## src/rtl/reaction_game_core_if.sv

```systemverilog
// Player-facing bundle of the reaction game core: raw button in, digits/status out.
interface reaction_game_core_if;
  logic       btn;
  logic [3:0] tens;
  logic [3:0] ones;
  logic [1:0] state;
  logic       go;
  logic       false_start;
  logic       timeout;

  // Driver side (board / testbench): supplies the button, observes the game.
  modport master (
    output btn,
    input  tens, ones, state, go, false_start, timeout
  );

  // Game core side.
  modport slave (
    input  btn,
    output tens, ones, state, go, false_start, timeout
  );
endinterface

```

## src/rtl/reaction_game_core.sv

```systemverilog
// Reaction-timer game engine: button conditioning, game FSM, BCD reaction count.
module reaction_game_core #(
  parameter int unsigned TICK_DIV  = 100000,
  parameter int unsigned DEBOUNCE  = 50000,
  parameter int unsigned MIN_DELAY = 100,
  parameter int unsigned LOCKOUT   = 50,
  parameter logic [7:0]  SEED      = 8'hA5
) (
  input  logic                 clk,
  input  logic                 reset,
  reaction_game_core_if.slave  bus
);

  localparam int unsigned PRE_W = $clog2(TICK_DIV);
  localparam int unsigned DB_W  = $clog2(DEBOUNCE + 1);
  localparam int unsigned LK_W  = $clog2(LOCKOUT + 1);
  localparam int unsigned DLY_W = 10;

  typedef enum logic [1:0] {
    ST_START  = 2'd0,
    ST_READY  = 2'd1,
    ST_PLAY   = 2'd2,
    ST_FINISH = 2'd3
  } state_e;

  logic              s1_q, s1_d;
  logic              s2_q, s2_d;
  logic              db_q, db_d;
  logic              db_prev_q, db_prev_d;
  logic [DB_W-1:0]   dbc_q, dbc_d;
  logic [PRE_W-1:0]  pre_q, pre_d;
  logic [7:0]        lfsr_q, lfsr_d;
  logic [DLY_W-1:0]  delay_q, delay_d;
  logic [LK_W-1:0]   lock_q, lock_d;
  state_e            state_q, state_d;
  logic [3:0]        tens_q, tens_d;
  logic [3:0]        ones_q, ones_d;
  logic              go_q, go_d;
  logic              fs_q, fs_d;
  logic              to_q, to_d;

  logic              press_c;
  logic              tick_c;

  assign press_c = db_q & ~db_prev_q;
  assign tick_c  = (pre_q == PRE_W'(TICK_DIV - 1));

  // Button synchronizer, debouncer and free-running LFSR.
  always_comb begin
    s1_d      = bus.btn;
    s2_d      = s1_q;
    db_d      = db_q;
    dbc_d     = '0;
    db_prev_d = db_q;
    if (s2_q != db_q) begin
      if (dbc_q == DB_W'(DEBOUNCE - 1)) begin
        db_d  = s2_q;
        dbc_d = '0;
      end else begin
        dbc_d = dbc_q + DB_W'(1);
      end
    end
    lfsr_d = {lfsr_q[6:0], lfsr_q[7] ^ lfsr_q[5] ^ lfsr_q[4] ^ lfsr_q[3]};
  end

  // Game FSM next state, digit/flag updates, prescaler and lockout counter.
  always_comb begin
    state_d = state_q;
    tens_d  = tens_q;
    ones_d  = ones_q;
    fs_d    = fs_q;
    to_d    = to_q;
    delay_d = delay_q;
    lock_d  = lock_q;

    case (state_q)
      ST_START: begin
        if (press_c) begin
          state_d = ST_READY;
          tens_d  = 4'd0;
          ones_d  = 4'd0;
          fs_d    = 1'b0;
          to_d    = 1'b0;
          delay_d = DLY_W'(MIN_DELAY) + {2'b00, lfsr_q};
        end
      end
      ST_READY: begin
        // A press beats an expiry tick landing in the same cycle.
        if (press_c) begin
          state_d = ST_FINISH;
          tens_d  = 4'd9;
          ones_d  = 4'd9;
          fs_d    = 1'b1;
        end else if (tick_c) begin
          delay_d = delay_q - DLY_W'(1);
          if (delay_q == DLY_W'(1)) begin
            state_d = ST_PLAY;
          end
        end
      end
      ST_PLAY: begin
        // A press freezes the digits; a coincident tick is not counted.
        if (press_c) begin
          state_d = ST_FINISH;
        end else if (tick_c) begin
          if (tens_q == 4'd9 && ones_q == 4'd9) begin
            state_d = ST_FINISH;
            to_d    = 1'b1;
          end else if (ones_q == 4'd9) begin
            ones_d = 4'd0;
            tens_d = tens_q + 4'd1;
          end else begin
            ones_d = ones_q + 4'd1;
          end
        end
      end
      ST_FINISH: begin
        if (press_c && lock_q >= LK_W'(LOCKOUT)) begin
          state_d = ST_START;
        end else if (tick_c && lock_q < LK_W'(LOCKOUT)) begin
          lock_d = lock_q + LK_W'(1);
        end
      end
      default: begin
        state_d = ST_START;
      end
    endcase

    // Every state starts with a fresh tick phase and lockout count.
    if (state_d != state_q) begin
      lock_d = '0;
    end
    if (state_d != state_q || tick_c) begin
      pre_d = '0;
    end else begin
      pre_d = pre_q + PRE_W'(1);
    end

    go_d = (state_d == ST_PLAY);
  end

  // All state and output registers, synchronous reset.
  always_ff @(posedge clk) begin
    if (reset) begin
      s1_q      <= 1'b0;
      s2_q      <= 1'b0;
      db_q      <= 1'b0;
      db_prev_q <= 1'b0;
      dbc_q     <= '0;
      pre_q     <= '0;
      lfsr_q    <= SEED;
      delay_q   <= '0;
      lock_q    <= '0;
      state_q   <= ST_START;
      tens_q    <= 4'd0;
      ones_q    <= 4'd0;
      go_q      <= 1'b0;
      fs_q      <= 1'b0;
      to_q      <= 1'b0;
    end else begin
      s1_q      <= s1_d;
      s2_q      <= s2_d;
      db_q      <= db_d;
      db_prev_q <= db_prev_d;
      dbc_q     <= dbc_d;
      pre_q     <= pre_d;
      lfsr_q    <= lfsr_d;
      delay_q   <= delay_d;
      lock_q    <= lock_d;
      state_q   <= state_d;
      tens_q    <= tens_d;
      ones_q    <= ones_d;
      go_q      <= go_d;
      fs_q      <= fs_d;
      to_q      <= to_d;
    end
  end

  assign bus.tens        = tens_q;
  assign bus.ones        = ones_q;
  assign bus.state       = state_q;
  assign bus.go          = go_q;
  assign bus.false_start = fs_q;
  assign bus.timeout     = to_q;

endmodule

```

## src/flat_wrapper.sv

```systemverilog
// flat-port wrapper written by rule: the top's interface ports become plain ports
module reaction_game_core_flat 
#(
  parameter int unsigned TICK_DIV  = 100000,
  parameter int unsigned DEBOUNCE  = 50000,
  parameter int unsigned MIN_DELAY = 100,
  parameter int unsigned LOCKOUT   = 50,
  parameter logic [7:0]  SEED      = 8'hA5
)
  (clk, reset, bus_btn, bus_tens, bus_ones, bus_state, bus_go, bus_false_start, bus_timeout);
  reaction_game_core_if bus_i ();
  input  logic clk;
  input  logic reset;
  input wire logic [$bits(bus_i.btn)-1:0] bus_btn;
  output wire logic [$bits(bus_i.tens)-1:0] bus_tens;
  output wire logic [$bits(bus_i.ones)-1:0] bus_ones;
  output wire logic [$bits(bus_i.state)-1:0] bus_state;
  output wire logic [$bits(bus_i.go)-1:0] bus_go;
  output wire logic [$bits(bus_i.false_start)-1:0] bus_false_start;
  output wire logic [$bits(bus_i.timeout)-1:0] bus_timeout;
  assign bus_i.btn = bus_btn;
  assign bus_tens = bus_i.tens;
  assign bus_ones = bus_i.ones;
  assign bus_state = bus_i.state;
  assign bus_go = bus_i.go;
  assign bus_false_start = bus_i.false_start;
  assign bus_timeout = bus_i.timeout;
  reaction_game_core #(.TICK_DIV(TICK_DIV), .DEBOUNCE(DEBOUNCE), .MIN_DELAY(MIN_DELAY), .LOCKOUT(LOCKOUT), .SEED(SEED)) u_core (.clk(clk), .reset(reset), .bus(bus_i));
endmodule
```

## config.mk

```make
export PLATFORM = ihp-sg13g2
export DESIGN_NAME = reaction_game_core_flat
export DESIGN_NICKNAME = d
export VERILOG_FILES = /design/src/rtl/reaction_game_core_if.sv /design/src/rtl/reaction_game_core.sv /design/src/flat_wrapper.sv
export SDC_FILE = /design/constraint.sdc
export NUM_CORES = 1
export LEC_CHECK = 0
export BUFFER_PORTS_ARGS = -buffer_cell sg13g2_buf_2
export CORE_ASPECT_RATIO = 0.7
export CORE_MARGIN = 20
export CORE_UTILIZATION = 25
export CTS_CLUSTER_SIZE = 8
export DETAILED_ROUTE_END_ITERATION = 16
export PLACE_DENSITY = 0.48
export SLEW_MARGIN = 25
export SYNTH_ARGS = -nofsm -noshare
export SYNTH_HDL_FRONTEND = slang
export SYNTH_SLANG_ARGS = --single-unit
```

## constraint.sdc

```tcl
create_clock -name clk -period 3.8 [get_ports clk]
set_input_delay 0.76 -clock clk [delete_from_list [all_inputs] [get_ports clk]]
set_output_delay 0.76 -clock clk [all_outputs]
set_load 0.01 [all_outputs]
```

==> results of run 1 <==
## routing by layer
layer	part of all wire [%]	up-vias	global-route usage, %
Metal5	0	-	0
Metal4	0.85	0	0
Metal3	51	15	6.81
Metal2	48	1307	7.79
Metal1	-	1638	-
## logic make-up after synthesis
kind of cell           after synthesis
AND/OR/NAND/NOR                    219
flip-flops                          74
AO/OA/AOI/OAI                       55
XOR/XNOR                            45
buffers and inverters               33
multiplexers                         4
other                                1
## flip-flops by register name (all words and copies together), names as in the netlist, 2 cells and up
name / cells
u_core.lock_q: 6
u_core.bus.ones: 4
u_core.dbc_q: 16
u_core.lfsr_q: 8
u_core.bus.tens: 4
u_core.delay_q: 10
u_core.bus.state: 2
u_core.pre_q: 17
## critical path, cell delays in order (launching register included)
cell      delay, ps
dfrbpq_1        240
and4_1          220
nand4_1         290
or2_1           200
buf_1           170
nand2_2          90
buf_1           130
buf_1           190
nor2_1           70
## final cells by class
type	count	area, sq um
Multi-Input combinational cell	323	3170
Sequential cell	74	3630
Clock buffer	17	749
Inverter	12	65.3
Clock inverter	6	32.7
Timing Repair Buffer	31	252
Tie cell	74	537
Fill cell	1799	18900
## cell usage in the layout (no fill, tap or decap)
master	count
buf_16	16
buf_2	15
and4_1	1
nand4_1	11
or3_1	7
xor2_1	22
a221oi_1	2
nor2b_1	15
or2_1	8
nor2_1	61
nor2_2	1
mux2_1	4
nor4_2	3
a21o_1	2
nor4_1	7
nand2_2	1
xnor2_1	23
o21ai_1	23
dfrbpq_1	74
nand3_1	21
or4_1	1
nand2_1	45
and3_1	6
and2_1	9
nor3_1	15
inv_1	18
tiehi	74
nand2b_1	6
nand3b_1	1
buf_1	16
buf_8	1
a21oi_1	28
## stage by stage
step | setup slack [ps] | instance area (sq um)
after floorplan | 2440 | 7630
after global placement | 2060 | 7650
after detailed placement | 2010 | 7650
after CTS | 2060 | 8440
after global routing | 1890 | 8440
final | 2080 | 8440
## report_power, final
part / internal, uW / switching [uW] / total [uW]
combinational: 14.6 / 24.8 / 39.4
clock: 634 / 269 / 904
sequential: 1070 / 8.25 / 1070
total: 1710 / 302 / 2020
## Yosys cell counts (11+ instances only)
| cell type | n | share of area, % |
|---|---|---|
| o21ai_1 | 23 | 2.9 |
| inv_1 | 12 | 0.92 |
| nor2_1 | 61 | 6.2 |
| nor2b_1 | 15 | 1.9 |
| xor2_1 | 22 | 4.5 |
| a21oi_1 | 28 | 3.6 |
| buf_1 | 12 | 1.2 |
| nand2_1 | 45 | 4.6 |
| xnor2_1 | 23 | 4.7 |
| nand3_1 | 21 | 2.7 |
| nand4_1 | 11 | 1.7 |
| nor3_1 | 15 | 1.9 |
| dfrbpq_1 | 74 | 51 |
## path summary, 6_finish.rpt
| kind | end | slack [ps] | cells past startpoint |
|---|---|---|---|
| max reg2reg | u_core.pre_q[13] | 2080 | 8 |
| max | u_core.pre_q[13] | 2080 | 8 |
| min | u_core.s2_q | 270 | 1 |
| min reg2reg | u_core.s2_q | 270 | 1 |
==> run_results.csv, run 1 <==
group,metric,value,unit
outcome,status,"finished with violations",
outcome,violations,"fanout limit",
floorplanning,n_tap_cell,0,
timing,slew_violations,0,
route,first_pass_iters,4,
floorplanning,die_h,181,um
global_routing,grt_pass1_wl,18400,um
route,wl,11400,um
logic_synthesis,yosys_warnings,1,
cts,clk_latency,300,ps
logic_synthesis,synth_top_flop_cell,"dfrbpq_1",
timing,fin_skew,9.31,ps
global_routing,grt_usage,3.63,%
floorplanning,ioPinCount,16,
worst_hold_path,min_from,"u_core.s1_q",
floorplanning,rows,36,
finish,post-route-util,30.8,%
worst_hold_path,hold_path_class,"register to register",
setup_path,cp-start-kind,"register",
timing,hold_slack,266,ps
route,final_antenna_net_count,0,
timing,finalSetupViolCount,0,
setup_path,critical_path_class,"register to register",
cts,cts_buffers,17,
timing,period_needed,1720,ps
route,post-route-drc-count,0,
route,num_vias,2960,
floorplanning,die_w,241,um
route,drt_iter0_markers,77,
logic_synthesis,synth_comb_area_leader,"simple AND/OR/NAND/NOR gates",
pwr,ir_drop,4.63,mV
timing,drv_fanout,1,
cts,cts-resized-gates,0,
route,wl_per_cell,21.2,um
setup_path,crit_fanout,8,
timing,tightest_slew,430,ps
place,dp_hpwl,8540,um
cts,cts_tree,"built",
finish,final_cells,537,
logic_synthesis,synth_cells,431,
pwr,p_leak,1.22,uW
finish,area_growth,18.7,%
job,drv_cap,0,
pwr,finalPower,2020,uW
setup_path,crit_path_start,"u_core.pre_q[0]",
place,portBuffers,15,
global_routing,grt_max_degree,17,
finish,antenna_cells,0,
place,routabilityCongestion,0.464,
finish,drive_gt1_share,6.89,%
finish,fin_nets,536,
setup_path,worstPathArrival,1900,ps
timing,slew_headroom,82.8,%
floorplanning,coreArea,27400,sq um
logic_synthesis,yosysSeqAreaShare,51.0,%
setup_path,r2r-start,"u_core.pre_q[0]",
floorplanning,start_util,26.0,%
pwr,power_density,239,nW/um^2
route,wirelength_metal2,5450,um
setup_path,worstPathRequired,3980,ps
floorplanning,dieArea,43700,sq um
logic_synthesis,synth_compound_area_share,7.28,%
route,dr_wl_metal4,97,um
cts,ctsHtreeMaxLevel,4,
global_routing,antenna_found_initial,0,
cts,ctsLongestPathBuffers,2,
cts,clock_sinks,74,
timing,post-route-period-util,45.3,%
global_routing,grt_pass1_vias,3074,
timing,fmax,0.580,GHz
global_routing,grt_overflow,0,
setup_path,end_kind,"register",
logic_synthesis,muxShareOfSynthArea,1.02,%
cts,postCtsSetupBuffers,0,
logic_synthesis,synth-simple-area-share,27.2,%
logic_synthesis,synth_area,7100,sq um
logic_synthesis,synth_xor_area_share,9.20,%
timing,grt_setup_unrepaired,"false",
cts,postCtsHoldBufs,0,
logic_synthesis,synth.avg_cell_area,16.5,sq um
route,viasPerCell,5.51,
logic_synthesis,ys_ff_latch,74,
place,place_inst,514,
timing,fin_setup_tns,0,ps
cts,path_clk_slew,30,ps
logic_synthesis,synth_cell_types,32,
cts,cts-root-buf,"buf_8",
route,wl_metal3,5850,um
timing,hold_viol_final,0,
Power figures use the tool's default switching activity.
==> run 2, diff against run 1 <==
==> constraint.sdc (replaced) <==
create_clock -name clk -period 1.7 [get_ports clk]
set_input_delay 0.34 -clock clk [delete_from_list [all_inputs] [get_ports clk]]
set_output_delay 0.34 -clock clk [all_outputs]
set_load 0.01 [all_outputs]
==> run 2 against run 1 <==
Net effect:
- non-clock buffer count up 11
- the flow still finishes with violations (fanout limit)
- setup slack worse by 1800 ps
- combinational power up 130%
- sequential share of layout area down 0.41 points
- utilization up 0.30 points
- final cell count up 2.0%
- final area up 0.97%
- critical endpoint is now u_core.delay_q[6]
==> run_results.csv, run 2 (synthesized netlist as in run 1, its figures left out) <==
group,metric,value,unit
outcome,status,"finished with violations",
outcome,violations,"fanout limit",
pwr,combPwrFrac,2.0,%
finish,stdcell_area,8520,sq um
timing,finalSetupViolCount,0,
floorplanning,die_w,241,um
finish,top_register,"u_core.pre_q",
route,first_pass_iters,4,
timing,slew_violations,0,
finish,post-route-util,31.1,%
cts,ctsHtreeMaxLevel,4,
global_routing,grt_max_degree,17,
finish,antenna_cells,0,
global_routing,grt_pass1_vias,3151,
finish,reg_top3,"u_core.pre_q (17), u_core.dbc_q (16), u_core.delay_q (10)",
worst_hold_path,hold_path_class,"input port to register",
floorplanning,coreArea,27400,sq um
setup_path,path_delay_family,"simple AND/OR/NAND/NOR gates",
cts,cts_tree,"built",
timing,post-route-period-util,86.2,%
floorplanning,start_util,26.0,%
timing,tightest_slew,315,ps
cts,cts-root-buf,"buf_8",
setup_path,slowest_delay,230,ps
finish,largest_reg_flops,17,
global_routing,grt_overflow,0,
setup_path,reg2reg_slack,240,ps
finish,fin_nets,547,
timing,fmax,0.683,GHz
cts,postCtsSetupBuffers,0,
pwr,switching_share,14.8,%
setup_path,rr_worst_depth,8,
setup_path,r2r-end,"u_core.delay_q[6]",
timing,grt_setup_unrepaired,"false",
setup_path,worstPathRequired,1870,ps
place,portBuffers,15,
global_routing,antenna_found_initial,0,
worst_hold_path,whs_endpoint,"u_core.s1_q",
cts,clock_sinks,74,
pwr,power_density,528,nW/um^2
global_routing,grt_pass1_wl,19000,um
cts,cts-resized-gates,0,
route,wl_per_cell,21.1,um
cts,clk_latency,300,ps
route,drt_iter0_markers,117,
route,viasPerCell,5.45,
pwr,ir_drop,5.28,mV
timing,drv_fanout,1,
route,post-route-drc-count,0,
worst_hold_path,min_from,"bus_btn",
finish,area_growth,19.9,%
setup_path,worst-path-buf-inv,2,
cts,path_clk_slew,30,ps
setup_path,crit_chain,"and4_1 > nand4_1 > buf_1 > nor4_2 > nor2_2 > buf_1 > nand3b_1 > a21oi_1",
pwr,p_switching,665,uW
job,drv_cap,0,
floorplanning,die_h,181,um
place,routabilityCongestion,0.465,
setup_path,worstPathArrival,1630,ps
pwr,p_int,3830,uW
timing,period_needed,1460,ps
setup_path,cp-start-kind,"register",
floorplanning,n_tap_cell,0,
setup_path,r2r-start,"u_core.pre_q[0]",
cts,postCtsHoldBufs,0,
place,dp_hpwl,9000,um
timing,hold_viol_final,0,
setup_path,critPathSlowestCell,"dfrbpq_1",
pwr,p_leak,1.21,uW
pwr,p_seq_share,53.3,%
timing,slew_headroom,87.5,%
route,wl,11600,um
timing,fin_skew,10.4,ps
route,num_vias,2986,
setup_path,crit_top_cell,"buf_1",
pwr,p_clk_share,44.7,%
place,place_inst,525,
setup_path,critical_path_class,"register to register",
setup_path,crit_fanout,8,
cts,ctsLongestPathBuffers,2,
floorplanning,dieArea,43700,sq um
setup_path,end_kind,"register",
cts,cts_buffers,17,
global_routing,grt_usage,3.83,%
timing,fin_setup_tns,0,ps
floorplanning,rows,36,
worst_hold_path,hold_depth,2,
route,final_antenna_net_count,0,
floorplanning,ioPinCount,16,
finish,final_cells,548,
finish,drive_gt1_share,6.93,%
finish,layout_common_cells,"74 x dfrbpq_1, 74 x tiehi, 61 x nor2_1",
place,placed_area,7730,sq um
## run 2: power groups by stage
stage / Clock (uW) / Sequential [uW] / Combinational (uW)
floorplan: 0 / 2420 / 74.3
global placement: 0 / 2420 / 87.7
detailed placement: 0 / 2420 / 87.9
CTS: 2060 / 2400 / 88.5
global route: 2130 / 2400 / 104
finish: 2010 / 2400 / 88.7
## run 2: how the worst max path moves through the flow
stage                          startpoint                end  slack [ps]  depth (start not counted)
after floorplan           u_core.pre_q[0]   u_core.lock_q[4]         340                          9
after global placement    u_core.pre_q[0]  u_core.delay_q[6]         270                          8
after CTS                 u_core.pre_q[0]  u_core.delay_q[6]         210                          8
final                     u_core.pre_q[0]  u_core.delay_q[6]         240                          8
after detailed placement  u_core.pre_q[0]  u_core.delay_q[6]         230                          8
after global routing      u_core.pre_q[0]  u_core.delay_q[6]          80                          8
## run 2: per-layer routing
layer / up-vias / routed length (um) / track usage, %
Metal4: 0 / 92 / 0
Metal5: - / 0 / 0
Metal2: 1297 / 5570 / 8.27
Metal1: 1662 / - / -
Metal3: 27 / 5920 / 7.13
## run 2: through the flow
| stage | total power, uW | setup WS (ps) | hold slack, ps |
|---|---|---|---|
| floorplan | 2490 | 343 | 246 |
| global placement | 2510 | 267 | 248 |
| detailed placement | 2510 | 230 | 251 |
| CTS | 4550 | 215 | 181 |
| global route | 4640 | 77.0 | 192 |
| finish | 4500 | 235 | 200 |
## run 2: area by class of cell
type	count	area (sq um)
Clock buffer	17	749
Timing Repair Buffer	42	334
Multi-Input combinational cell	323	3170
Sequential cell	74	3630
Fill cell	1848	18900
Clock inverter	6	32.7
Inverter	12	65.3
Tie cell	74	537
==> run 3, diff against run 2 <==
--- a/config.mk
+++ b/config.mk
@@ -11,7 +11,9 @@
 export CORE_UTILIZATION = 25
 export CTS_CLUSTER_SIZE = 8
 export DETAILED_ROUTE_END_ITERATION = 16
+export HOLD_SLACK_MARGIN = 0.1
 export PLACE_DENSITY = 0.48
+export RECOVER_POWER = 50
 export SLEW_MARGIN = 25
 export SYNTH_ARGS = -nofsm -noshare
 export SYNTH_HDL_FRONTEND = slang
==> run 3 against run 2 <==
Net effect:
- worst hold slack barely moved
- utilization down 0.099 points
- the run still ends with fanout limit unresolved
- setup slack improved by 0.71 ps
- power about the same
- die area unchanged
- largest cell class unchanged
- largest power group unchanged
- sequential cell count unchanged
- combinational power is 0.9% lower
- critical endpoint unchanged
- routed wire length fell by 0.24%
- sequential share of layout area grew 0.14 points
==> run_results.csv, run 3 (synthesized netlist as in run 1, its figures left out) <==
group,metric,value,unit
pwr,switching_share,14.8,%
pwr,p_leak,1.21,uW
cts,cts-root-buf,"buf_8",
pwr,p_switching,665,uW
setup_path,worstPathArrival,1630,ps
job,drv_cap,0,
floorplanning,rows,36,
timing,fin_ws,236,ps
timing,slew_violations,0,
pwr,p_int,3830,uW
outcome,status,"finished with violations",
route,wirelength_metal2,5540,um
cts,ctsHtreeMaxLevel,4,
worst_hold_path,hold_path_class,"input port to register",
pwr,combPwrFrac,2.0,%
finish,reg_top3,"u_core.pre_q (17), u_core.dbc_q (16), u_core.delay_q (10)",
finish,drive_gt1_share,4.38,%
floorplanning,n_tap_cell,0,
cts,path_clk_slew,30,ps
setup_path,path_delay_family,"simple AND/OR/NAND/NOR gates",
route,dr_wl_metal4,109,um
place,place_inst,525,
global_routing,antenna_found_initial,0,
place,dp_hpwl,9000,um
cts,postCtsHoldBufs,0,
cts,clk_latency,300,ps
route,wl_per_cell,21.1,um
cts,cts-resized-gates,0,
setup_path,end_kind,"register",
setup_path,worstPathRequired,1870,ps
setup_path,crit_chain,"and4_1 > nand4_1 > buf_1 > nor4_2 > nor2_2 > buf_1 > nand3b_1 > a21oi_1",
setup_path,slowest_delay,230,ps
route,wl,11600,um
setup_path,crit_path_start,"u_core.pre_q[0]",
cts,cts_tree,"built",
place,routabilityCongestion,0.465,
place,pre_cts_slack,230,ps
global_routing,grt_overflow,0,
route,drt_iter0_markers,132,
timing,finalSetupViolCount,0,
route,final_antenna_net_count,0,
floorplanning,ioPinCount,16,
floorplanning,coreArea,27400,sq um
timing,post-route-period-util,86.1,%
global_routing,grt_pass1_vias,3151,
floorplanning,start_util,26.0,%
setup_path,critPathSlowestCell,"dfrbpq_1",
pwr,finalPower,4500,uW
global_routing,grt_pass1_wl,19000,um
route,num_vias,2986,
finish,area_growth,19.5,%
setup_path,r2r-start,"u_core.pre_q[0]",
setup_path,critical_path_class,"register to register",
setup_path,worst-path-buf-inv,2,
place,portBuffers,15,
floorplanning,die_w,241,um
timing,drv_fanout,1,
finish,antenna_cells,0,
route,first_pass_iters,4,
finish,fin_nets,547,
setup_path,crit_fanout,8,
finish,final_cells,548,
cts,postCtsSetupBuffers,0,
timing,grt_setup_unrepaired,"false",
worst_hold_path,min_from,"bus_btn",
route,viasPerCell,5.45,
floorplanning,die_h,181,um
timing,fin_skew,10.2,ps
pwr,p_seq_share,53.3,%
cts,cts_buffers,17,
finish,layout_common_cells,"74 x dfrbpq_1, 74 x tiehi, 61 x nor2_1",
setup_path,cp-start-kind,"register",
timing,slew_headroom,87.5,%
global_routing,grt_max_degree,17,
route,post-route-drc-count,0,
floorplanning,dieArea,43700,sq um
finish,top_register,"u_core.pre_q",
timing,fmax,0.683,GHz
finish,largest_reg_flops,17,
finish,fillerInstances,1852,
timing,hold_viol_final,0,
timing,fin_setup_tns,0,ps
cts,clock_sinks,74,
timing,tightest_slew,315,ps
outcome,violations,"fanout limit",
pwr,ir_drop,5.28,mV
route,wl_metal3,5910,um
pwr,power_density,530,nW/um^2
pwr,p_clk_share,44.7,%
setup_path,crit_top_cell,"buf_1",
global_routing,grt_usage,3.83,%
timing,period_needed,1460,ps
cts,ctsLongestPathBuffers,2,
[run 3: final timing paths]
check                      endpoint  slack [ps]  depth (start not counted)
hold reg to reg         u_core.s2_q         260                          1
hold / removal          u_core.s1_q         200                          2
setup reg to reg  u_core.delay_q[6]         240                          8
setup / recovery  u_core.delay_q[6]         240                          8
[run 3: stage by stage]
stage                     hold slack [ps]  util, %  instance area, sq um
after detailed placement              251     28.3                  7730
after global placement                248     28.3                  7730
after global routing                  192     31.0                  8490
after CTS                             181     31.1                  8520
after floorplan                       246        -                  7630
final                                 200     31.0                  8490
[run 3: final cells by class]
cell class | count | area [sq um] | share of cell area, %
multi-input combinational | 323 | 3170 | 37.3
clock buffer | 17 | 749 | 8.83
clock inverter | 6 | 32.7 | 0.385
timing repair buffer | 42 | 310 | 3.65
sequential | 74 | 3630 | 42.7
inverter | 12 | 65.3 | 0.769
tie | 74 | 537 | 6.33
[run 3: layer usage]
metal	share of wire (%)	track usage, %	vias to the layer above
Metal5	0	0	-
Metal3	51	7.13	31
Metal2	48	8.27	1293
Metal1	-	-	1662
Metal4	0.94	0	0
[run 3: worst register-to-register path: stages, from the launching register on]
cell and delay [ps]:
dfrbpq_1 230, and4_1 230, nand4_1 140, buf_1 130, nor4_2 120, nor2_2 90, buf_1 150, nand3b_1 150
a21oi_1 90
[run 3: power groups by stage]
stage	clock network, uW	registers, uW	logic (uW)
after floorplan	0	2420	74.3
after global placement	0	2420	87.7
after detailed placement	0	2420	87.9
after CTS	2060	2400	88.5
after global routing	2130	2400	103
final	2010	2400	87.9
